File: config.mk
export PLATFORM = ihp-sg13g2
export DESIGN_NAME = gen_active_vertex_single
export DESIGN_NICKNAME = d
export VERILOG_FILES = /design/src/rtl/gen_active_vertex_single.sv
export SDC_FILE = /design/constraint.sdc
export NUM_CORES = 1
export LEC_CHECK = 0
export BUFFER_PORTS_ARGS = -buffer_cell sg13g2_buf_2
export CAP_MARGIN = 0
export CELL_PAD_IN_SITES_DETAIL_PLACEMENT = 1
export CELL_PAD_IN_SITES_GLOBAL_PLACEMENT = 1
export CORE_AREA = 20 20 148 151
export CTS_BUF_LIST = sg13g2_buf_16
export DETAILED_ROUTE_END_ITERATION = 8
export DIE_AREA = 0 0 168 171
export PLACE_DENSITY = 0.87
export SYNTH_ARGS = -nofsm -noshare
export SYNTH_HDL_FRONTEND = slang
export SYNTH_SLANG_ARGS = --single-unit
File: constraint.sdc
create_clock -name clk -period 1.6 [get_ports clk]
set_input_delay 0.08 -clock clk [delete_from_list [all_inputs] [get_ports clk]]
set_output_delay 0.08 -clock clk [all_outputs]
set_load 0.01 [all_outputs]
File: src/rtl/gen_active_vertex_single.sv
// Frontier scanner: walks the local active bitmap and emits one global vertex id per set bit.
// Optional GEN_ACTIVE_V_CLEAR_EN adds a zero-write port that clears each word as it is read.

`ifndef V_ID_WIDTH
`define V_ID_WIDTH 32
`endif
`ifndef ITERATION_WIDTH
`define ITERATION_WIDTH 8
`endif
`ifndef CORE_NUM
`define CORE_NUM 4
`endif
`ifndef CORE_NUM_WIDTH
`define CORE_NUM_WIDTH 2
`endif

module gen_active_vertex_single #(
    parameter int unsigned V_ID_WIDTH      = `V_ID_WIDTH,
    parameter int unsigned ITERATION_WIDTH = `ITERATION_WIDTH,
    parameter int unsigned CORE_NUM        = `CORE_NUM,
    parameter int unsigned CORE_NUM_WIDTH  = `CORE_NUM_WIDTH,
    parameter int unsigned CORE_ID         = 0,
    parameter int unsigned BITMAP_WIDTH    = 32,
    parameter int unsigned BITMAP_AWIDTH   = 10
) (
    input  logic                       clk,
    input  logic                       rst,
    input  logic                       start,
    input  logic [ITERATION_WIDTH-1:0] start_iteration_id,
    input  logic                       next_stage_full,
    output logic [BITMAP_AWIDTH-1:0]   rd_bitmap_addr,
    output logic                       rd_bitmap_en,
    input  logic [BITMAP_WIDTH-1:0]    bitmap_word,
`ifdef GEN_ACTIVE_V_CLEAR_EN
    output logic [BITMAP_AWIDTH-1:0]   wr_bitmap_addr,
    output logic                       wr_bitmap_en,
`endif
    output logic [V_ID_WIDTH-1:0]      active_v_id,
    output logic                       active_v_valid,
    output logic                       iteration_end,
    output logic                       iteration_end_valid,
    output logic [ITERATION_WIDTH-1:0] iteration_id
);

    localparam int unsigned BitIdxW = (BITMAP_WIDTH > 1) ? $clog2(BITMAP_WIDTH) : 1;

    typedef enum logic [2:0] {StIdle, StFetch, StWait, StScan, StEnd} state_e;

    state_e                     state_q, state_d;
    logic [BITMAP_AWIDTH-1:0]   word_addr_q, word_addr_d;
    logic [BITMAP_WIDTH-1:0]    scan_q, scan_d;
    logic [ITERATION_WIDTH-1:0] iter_id_q, iter_id_d;
    logic [V_ID_WIDTH-1:0]      v_id_q, v_id_d;
    logic                       v_valid_q, v_valid_d;
    logic [BitIdxW-1:0]         low_bit;
    logic [V_ID_WIDTH-1:0]      local_idx;
    logic                       last_word;

    always_ff @(posedge clk or posedge rst) begin
        if (rst) begin
            state_q     <= StIdle;
            word_addr_q <= '0;
            scan_q      <= '0;
            iter_id_q   <= '0;
            v_id_q      <= '0;
            v_valid_q   <= 1'b0;
        end else begin
            state_q     <= state_d;
            word_addr_q <= word_addr_d;
            scan_q      <= scan_d;
            iter_id_q   <= iter_id_d;
            v_id_q      <= v_id_d;
            v_valid_q   <= v_valid_d;
        end
    end

    assign last_word = (word_addr_q == {BITMAP_AWIDTH{1'b1}});

    always_comb begin
        state_d = state_q;
        unique case (state_q)
            StIdle:  if (start) state_d = StFetch;
            StFetch: state_d = StWait;
            StWait:  state_d = StScan;
            StScan:  if (scan_q == '0) state_d = last_word ? StEnd : StFetch;
            StEnd:   if (start) state_d = StFetch;
            default: state_d = StIdle;
        endcase
    end

    // Lowest set bit wins so ids leave in ascending order.
    always_comb begin
        low_bit = '0;
        for (int i = BITMAP_WIDTH - 1; i >= 0; i--) begin
            if (scan_q[i]) low_bit = BitIdxW'(i);
        end
        local_idx = V_ID_WIDTH'(word_addr_q) * V_ID_WIDTH'(BITMAP_WIDTH) + V_ID_WIDTH'(low_bit);
    end

    always_comb begin
        word_addr_d = word_addr_q;
        scan_d      = scan_q;
        iter_id_d   = iter_id_q;
        v_id_d      = v_id_q;
        v_valid_d   = 1'b0;
        unique case (state_q)
            StIdle, StEnd: begin
                if (start) begin
                    iter_id_d   = start_iteration_id;
                    word_addr_d = '0;
                end
            end
            StWait: scan_d = bitmap_word;
            StScan: begin
                if (scan_q == '0) begin
                    if (!last_word) word_addr_d = word_addr_q + BITMAP_AWIDTH'(1);
                end else if (!next_stage_full) begin
                    v_id_d    = (local_idx << CORE_NUM_WIDTH) | V_ID_WIDTH'(CORE_ID % CORE_NUM);
                    v_valid_d = 1'b1;
                    scan_d    = scan_q & (scan_q - BITMAP_WIDTH'(1));
                end
            end
            default: ;
        endcase
    end

    always_comb begin
        rd_bitmap_en        = (state_q == StFetch);
        rd_bitmap_addr      = rd_bitmap_en ? word_addr_q : '0;
        iteration_end       = (state_q == StEnd);
        iteration_end_valid = (state_q == StEnd);
        active_v_id         = v_id_q;
        active_v_valid      = v_valid_q;
        iteration_id        = iter_id_q;
    end

`ifdef GEN_ACTIVE_V_CLEAR_EN
    // The word was already fetched, so zeroing it in WAIT is safe.
    assign wr_bitmap_en   = (state_q == StWait);
    assign wr_bitmap_addr = wr_bitmap_en ? word_addr_q : '0;
`else
    // Read-only bitmap: no write port.
`endif

endmodule

==> results.toml, run 1 <==
[route]
routed_via_density = 6.14
wl_um = 17500
num_vias = 3614
drtIter0Drc = 176
routedWlPerCell_um = 29.7
remaining_drc_errors = 0
ant_nets = 0
drt_first_pass_iters = 4

[outcome]
run_status = "finished, violations left"
violations = "max-fanout violations"

[cts]
cts_inserted_buffers = 17
cts.sinks = 69
htree_levels = 4
clk_pin_slew_ns = 0.02
cts_tree = "done"
clock_latency_ns = 0.22
clockBufferDepth = 2
clock_tree.root_cell = "buf_16"

[timing]
slew_headroom_pct = 88.6
finalSetupViolations = 0
hold_viol = 0
fin_setup_tns_ns = 0
setup_slack_ns = 0.112
finalCritPeriodShare_pct = 93.0
slew_violations = 0
whs_ns = 0.0364
fin_worst_skew_ns = 0.0161
drv_fanout = 1
worst_slew_pin_slew_ns = 0.286
finalCriticalPeriod_ns = 1.49
fmax_ghz = 0.672

[worst_hold_path]
min_path_type = "in -> reg"

[synthesis]
ys_ff_latch = 69
synthCells = 437
syn_avg_cell_area_um2 = 15.5
synth_top_area_share_pct = 50.0
yosysMostFrequentCell = "nand2_1"
synthTopCellsByArea = "dfrbpq_1 50%, o21ai_1 7.8%, nand2_1 7.5%"
synth_warnings = 1
syn_area_mm2 = 0.00676
synth_area_leader_cell = "dfrbpq_1"
synth-seq-area-share_pct = 50.0
synth_top_flop_cell = "dfrbpq_1"
synth_common_cells = "70 x nand2_1, 69 x dfrbpq_1, 58 x o21ai_1"
synth_cell_types = 29

[layout]
fin_area_mm2 = 0.00874
diodes = 0
final_nets = 624
drive_gt1_share_pct = 20.2
synthToLayoutAreaGrowth_pct = 29.3

[power_and_ir_drop]
p_int_uw = 4810
seq_power_share_pct = 46.8
swShare_pct = 24.0
p_per_area_mw_per_mm2 = 725
total_power_uw = 6330
p_comb_share_pct = 18.6
ir_drop_uv = 9420
switchingPower_uw = 1520
p_leak_uw = 0.449
clkPwrFrac_pct = 34.6

[global_routing]
grt_use_total_pct = 8.24
grt_max_degree = 17
globalRoute.totalOverflow = 0
antenna_found_initial = 0
first_global_vias = 3709
grt_pass1_wl_um = 26500

[floorplanning]
die_area_mm2 = 0.0287
fp-row-count = 33
taps = 0
dieWidth_um = 168
die_y_um = 171
core_mm2 = 0.0159
io_pins = 98
initial_core_util_pct = 42.4

[critical_path]
start_kind = "flip-flop"
r2r_slack_ns = 0.11
crit_arrival_ns = 1.57
critPathRequiredTime_ns = 1.68
worstSetupEndpointType = "flip-flop"
worstSetupPathType = "reg -> reg"
cp_max_fo = 7

[placed_design]
dp_hpwl_um = 13100
preCtsSetupSlack_ns = 0.00570
port_buffers = 80
gp_congestion = 0.526
placed_area_mm2 = 0.00768

[job]
maxCapViolCount = 0
[cell usage in the layout, fill, tap and decap left out, drive strengths merged, types with 15 or more instances in the layout]
cell | netlist | final
nor4 | 15 | 15
nor2 | 28 | 28
o21ai | 58 | 58
a21oi | 29 | 29
inv | 20 | 31
tielo | 1 | 17
nand3 | 16 | 16
and2 | 18 | 18
buf | 34 | 150
nand2 | 70 | 70
dfrbpq | 69 | 69
[cell families after synthesis]
group                  count (synthesis)  synth area share [%]
DFF                                   69                  50.0
other                                  1                 0.107
AOI/OAI and AO/OA                    106                  15.1
and+or+nand+nor                      193                  25.2
muxes                                 14                  3.76
buffers and inverters                 54                  5.77
[power by group through the flow]
| stage | logic [uW] | registers [uW] | clock network [uW] |
|---|---|---|---|
| final | 1180 | 2960 | 2190 |
| after global routing | 1290 | 3000 | 2310 |
| after CTS | 1140 | 2960 | 2220 |
| after detailed placement | 1100 | 2970 | 0 |
| after global placement | 1060 | 2940 | 0 |
| after floorplan | 683 | 2960 | 0 |
[routing by layer]
metal / global-route usage, % / vias to the layer above / wire length (um)
Metal1: - / 1846 / -
Metal2: 22.1 / 1683 / 9540
Metal3: 12.2 / 85 / 7400
Metal4: 0 / 0 / 565
Metal5: 0 / - / 0
[what timing repair did]
action / 4_1_cts / 5_1_grt
setup buffers: 0 / 4
hold endpoints to repair: 0 / 9
hold buffers: 0 / 9
setup endpoints to repair: 5 / 16
pin swaps: 0 / 2
resized for setup: 2 / 4
[through the flow]
stage / utilization [%] / std cells
2_1_floorplan: - / 453
3_3_place_gp: 48.2 / 548
3_5_place_dp: 48.2 / 548
4_1_cts: 53.6 / 576
5_1_grt: 54.9 / 589
6_report: 54.9 / 589
[state kept, by name (all words and copies together) (netlist names)]
name and count:
state_q 3, active_v_valid 1, word_addr_q 10, scan_q 32, iteration_id 8, active_v_id 15
[path summary, 6_finish.rpt]
| path | start | end | depth (start not counted) |
|---|---|---|---|
| max | scan_q[4] | word_addr_q[9] | 7 |
| min | bitmap_word[29] | scan_q[29] | 3 |
| min reg2reg | active_v_id[11] | active_v_id[11] | 2 |
| max reg2reg | scan_q[4] | word_addr_q[9] | 7 |
| min in group asynchronous | rst | active_v_id[16] | 2 |
| max in group asynchronous | rst | scan_q[11] | 4 |
[critical path, stage by stage (launching register included)]
cell      delay [ns]
dfrbpq_1        0.23
nor4_2          0.23
nand4_1         0.16
buf_2           0.13
nor3_2          0.18
and2_2          0.21
nand3_1         0.11
a21oi_1         0.10
[final cells by class]
type / instances / area (um2)
clock buffer: 17 / 771
clock inverter: 11 / 59.9
fill: 1090 / 7190
inverter: 20 / 109
multi-input combinational: 313 / 3020
sequential: 69 / 3380
tie: 17 / 123
timing repair buffer: 142 / 1270
Power figures use the tool's default switching activity.
==> run 2, diff against run 1 <==
--- a/config.mk
+++ b/config.mk
@@ -9,11 +9,11 @@
 export CAP_MARGIN = 0
 export CELL_PAD_IN_SITES_DETAIL_PLACEMENT = 1
 export CELL_PAD_IN_SITES_GLOBAL_PLACEMENT = 1
-export CORE_AREA = 20 20 148 151
+export CORE_AREA = 20 20 160 163
 export CTS_BUF_LIST = sg13g2_buf_16
 export DETAILED_ROUTE_END_ITERATION = 8
-export DIE_AREA = 0 0 168 171
-export PLACE_DENSITY = 0.87
+export DIE_AREA = 0 0 180 183
+export PLACE_DENSITY = 0.75
 export SYNTH_ARGS = -nofsm -noshare
 export SYNTH_HDL_FRONTEND = slang
 export SYNTH_SLANG_ARGS = --single-unit
==> results.toml, run 2 (synthesis gave the netlist of run 1 again) <==
[worst_hold_path]
min_path_type = "in -> reg"
min_from = "bitmap_word[13]"

[timing]
fin_setup_tns_ns = 0
finalSetupViolations = 0
setup_slack_ns = 0.0435
slew_violations = 0
finalCriticalPeriod_ns = 1.56
slew_headroom_pct = 86.5
drv_fanout = 1
finalCritPeriodShare_pct = 97.3
fin_worst_skew_ns = 0.0178
worst_slew_pin_slew_ns = 0.338
hold_viol = 0
fmax_ghz = 0.642

[global_routing]
globalRoute.totalOverflow = 0
first_global_vias = 3772
grt_pass1_wl_um = 26400
antenna_found_initial = 0
grt_use_total_pct = 7.09
grt_max_degree = 17

[cts]
cts.sinks = 69
clockBufferDepth = 2
clk_pin_slew_ns = 0.02
cts_tree = "done"
clock_tree.root_cell = "buf_16"
clock_latency_ns = 0.22
htree_levels = 4
cts_inserted_buffers = 17

[critical_path]
crit_arrival_ns = 1.64
worstSetupPathType = "reg -> reg"
ff2ff_path_depth = 7
crit_chain = "nor4_1, and4_1, a21oi_1, nor2_2, buf_2, a221oi_1, inv_1"
r2r-end = "scan_q[27]"
crit_end = "scan_q[27]"
slowest_stage = "nor4_1"
cp_max_fo = 6
cp-startpoint = "scan_q[22]"
r2r_slack_ns = 0.04
slowest_delay_ns = 0.32
r2r-start = "scan_q[22]"
critPathRequiredTime_ns = 1.69
worstSetupEndpointType = "flip-flop"
start_kind = "flip-flop"

[layout]
synthToLayoutAreaGrowth_pct = 28.6
register_area_mm2 = 0.00338
largest_reg_flops = 32
final_common_cell = "buf_2"
fin_area_mm2 = 0.00869
final_nets = 620
drive_gt1_share_pct = 20.0
diodes = 0
multi_input_area_mm2 = 0.00300
final_cell_mix = "84 x buf_2, 70 x nand2_1, 69 x dfrbpq_1"
top_register = "scan_q"
num-fill-cells = 1393

[floorplanning]
core_mm2 = 0.0195
die_y_um = 183
dieWidth_um = 180
taps = 0
initial_core_util_pct = 34.6
io_pins = 98
fp-row-count = 37
die_area_mm2 = 0.0329

[placed_design]
preCtsSetupSlack_ns = 0.0405
placed_area_mm2 = 0.00779
port_buffers = 80
dp_hpwl_um = 13300
gp_congestion = 0.554

[route]
ant_nets = 0
drtIter0Drc = 157
wl_um = 17100
routed_via_density = 6.18
routedWlPerCell_um = 29.2
remaining_drc_errors = 0
num_vias = 3613
drt_first_pass_iters = 4

[power_and_ir_drop]
p_per_area_mw_per_mm2 = 725
total_power_uw = 6300
p_leak_uw = 0.677
ir_drop_uv = 8500

[job]
maxCapViolCount = 0

[outcome]
run_status = "finished, violations left"
violations = "max-fanout violations"
[run 2: changes by cell type in the layout (fill, tap and decap cells not counted), moves of 2 or more]
cell and change:
nor4_2 -2, and2_1 +2, and2_2 -2, buf_2 -4
dlygate4sd3_1 -9, buf_1 +4, nor4_1 +2, buf_8 +3
[run 2: power by group]
part,switching (uW),internal [uW]
Clock,627,1550
Combinational,687,501
Sequential,178,2760
[run 2: worst max-delay path: cells and delay by family (launching register included)]
kind	cells	cell delay, ns
simple gates	3	0.81
flops	1	0.22
compound gates	2	0.19
buf+inv	2	0.21
[run 2: worst min path at each step]
stage	to	slack (ns)	cells past startpoint
3_5_place_dp	scan_q[20]	0.24	3
2_1_floorplan	scan_q[18]	0.17	2
3_3_place_gp	scan_q[25]	0.24	3
6_report	scan_q[13]	0.03	3
4_1_cts	scan_q[8]	0.01	3
5_1_grt	scan_q[13]	0.006	3
[run 2: layout make-up]
cell class / count / area share [%]
clock buffer: 17 / 8.87
inverter: 20 / 1.25
multi-input combinational: 313 / 34.5
timing repair buffer: 138 / 14.4
tie: 17 / 1.42
clock inverter: 11 / 0.689
sequential: 69 / 38.9
[run 2: repair_timing]
action | in CTS | in global routing
setup buffers | 0 | 5
hold buffers | 0 | 0
setup endpoints to repair | 0 | 11
gates resized for setup | 0 | 4
[run 2: metrics by stage]
step | util (%) | cells | hold slack [ns]
final | 44.5 | 585 | 0.0286
after floorplan | - | 453 | 0.174
after global placement | 39.9 | 552 | 0.242
after CTS | 44.2 | 580 | 0.00969
after detailed placement | 39.9 | 552 | 0.242
after global routing | 44.5 | 585 | 0.00609
[run 2: routing by layer]
layer | vias to the layer above | routed length, um | global-route usage [%]
Metal3 | 50 | 7940 | 11.4
Metal2 | 1723 | 8870 | 17.7
Metal4 | 0 | 264 | 0
Metal5 | - | 0 | 0
Metal1 | 1840 | - | -
==> run 3, diff against run 2 <==
--- a/config.mk
+++ b/config.mk
@@ -6,14 +6,14 @@
 export NUM_CORES = 1
 export LEC_CHECK = 0
 export BUFFER_PORTS_ARGS = -buffer_cell sg13g2_buf_2
-export CAP_MARGIN = 0
+export CAP_MARGIN = 20
 export CELL_PAD_IN_SITES_DETAIL_PLACEMENT = 1
 export CELL_PAD_IN_SITES_GLOBAL_PLACEMENT = 1
-export CORE_AREA = 20 20 160 163
+export CORE_AREA = 20 20 168 134
 export CTS_BUF_LIST = sg13g2_buf_16
 export DETAILED_ROUTE_END_ITERATION = 8
-export DIE_AREA = 0 0 180 183
-export PLACE_DENSITY = 0.75
+export DIE_AREA = 0 0 188 154
+export PLACE_DENSITY = 0.86
 export SYNTH_ARGS = -nofsm -noshare
 export SYNTH_HDL_FRONTEND = slang
 export SYNTH_SLANG_ARGS = --single-unit
==> results.toml, run 3 (synthesis gave the netlist of run 1 again) <==
[critical_path]
cp_num_buf_inv = 1
critPathTopFamily = "simple AND/OR/NAND/NOR gates"
cp-startpoint = "scan_q[27]"
r2r-start = "scan_q[27]"
crit_chain = "nor4_2, nand4_1, buf_1, nor3_2, and2_1, nand3_1, o21ai_1"
slowest_delay_ns = 0.25
r2r_slack_ns = 0.08
ff2ff_path_depth = 7
cp_num_cells = 7
crit_end = "word_addr_q[7]"
worstSetupEndpointType = "flip-flop"
start_kind = "flip-flop"
cp_max_fo = 7
slowest_stage = "nor4_2"
crit_arrival_ns = 1.60
critPathRequiredTime_ns = 1.68
worstSetupPathType = "reg -> reg"
r2r-end = "word_addr_q[7]"

[layout]
diodes = 0
synthToLayoutAreaGrowth_pct = 28.0
top_register = "scan_q"
num-fill-cells = 1118
drive_gt1_share_pct = 19.8
final_nets = 621
largest_reg_flops = 32
final_common_cell = "buf_2"
final_cell_mix = "86 x buf_2, 70 x nand2_1, 69 x dfrbpq_1"
layout.cells.non_filler = 586

[worst_hold_path]
min_from = "bitmap_word[25]"
min_path_type = "in -> reg"

[global_routing]
grt_max_degree = 17
grt_pass1_wl_um = 28300
first_global_vias = 3879
antenna_found_initial = 0
metal3_usage_pct = 14.1
top_usage_layer = "Metal2"
globalRoute.totalOverflow = 0
metal4_usage_pct = 0.0156
grt_use_total_pct = 8.72
use_metal2_pct = 21.7

[timing]
finalSetupViolations = 0
slew_headroom_pct = 87.6
hold_viol = 0
finalCriticalPeriod_ns = 1.52
finalCritPeriodShare_pct = 95.3
drv_fanout = 1
slew_violations = 0
fmax_ghz = 0.656
worst_slew_pin_slew_ns = 0.311
fin_worst_skew_ns = 0.00749
whs_ns = 0.0261

[floorplanning]
taps = 0
die_area_mm2 = 0.0290
core_mm2 = 0.0162
die_y_um = 154
initial_core_util_pct = 41.7
io_pins = 98
dieWidth_um = 188
fp-row-count = 29

[power_and_ir_drop]
ir_drop_uv = 11300
p_per_area_mw_per_mm2 = 734
p_leak_uw = 0.469

[placed_design]
port_buffers = 80
place_inst = 552
gp_congestion = 0.568
dp_hpwl_um = 13700

[cts]
cts.sinks = 69
clk_pin_slew_ns = 0.02
clock_latency_ns = 0.21
clock_tree.root_cell = "buf_16"
clockBufferDepth = 2
hold_buffers = 0
cts_inserted_buffers = 17
htree_levels = 4
cts_tree = "done"

[route]
num_vias = 3689
wl_um = 18400
routedWlPerCell_um = 31.4
remaining_drc_errors = 0
ant_nets = 0
routed_via_density = 6.30
drt_first_pass_iters = 4
drtIter0Drc = 237

[outcome]
run_status = "finished, violations left"
violations = "max-fanout violations"

[job]
maxCapViolCount = 0
[run 3: layer usage]
metal,vias to the layer above,share of wire [%],routed length (um)
Metal5,-,0.21,38
Metal4,3,3.3,603
Metal3,88,45,8350
Metal2,1759,51,9430
Metal1,1839,-,-
[run 3: how the worst min path moves through the flow]
stage,to,slack (ns),cells past startpoint
after global placement,scan_q[29],0.24,3
after global routing,scan_q[25],0.02,3
after detailed placement,scan_q[25],0.24,3
after CTS,scan_q[25],0.01,3
final,scan_q[25],0.03,3
after floorplan,scan_q[18],0.17,2
[run 3: report_power, final]
group          internal [uW]  switching (uW)
clock                   1550             641
combinational            497             694
sequential              2760             208
[run 3: cell type report]
type	instances	area, um2	area share, %
sequential	69	3380	39.1
multi-input combinational	313	3020	35.0
timing repair buffer	139	1180	13.7
clock buffer	17	771	8.92
tie	17	123	1.43
inverter	20	109	1.26
clock inverter	11	59.9	0.692
[run 3: what timing repair did]
item | in CTS | in global routing
setup buffers | 0 | 6
pin swaps | 0 | 3
endpoints found under the hold margin | 0 | 0
gates resized for setup | 1 | 3
setup endpoints to repair | 1 | 27
[run 3: worst register-to-register path, stage delays in order, from the launching register on]
cell	delay, ns
dfrbpq_1	0.23
nor4_2	0.25
nand4_1	0.17
buf_1	0.13
nor3_2	0.15
and2_1	0.22
nand3_1	0.13
o21ai_1	0.11
[run 3: per-stage QoR]
step	TNS [ns]	setup WS (ns)	total power, uW	utilization, %	area [um2]
finish	0	0.0752	6350	53.4	8650
global route	-0.0283	-0.0173	6580	53.4	8650
CTS	0	0.0416	6340	52.9	8570
detailed placement	-0.00707	-0.00707	4110	47.7	7730
global placement	0	0.126	4040	47.7	7730
floorplan	0	0.108	3640	-	6870
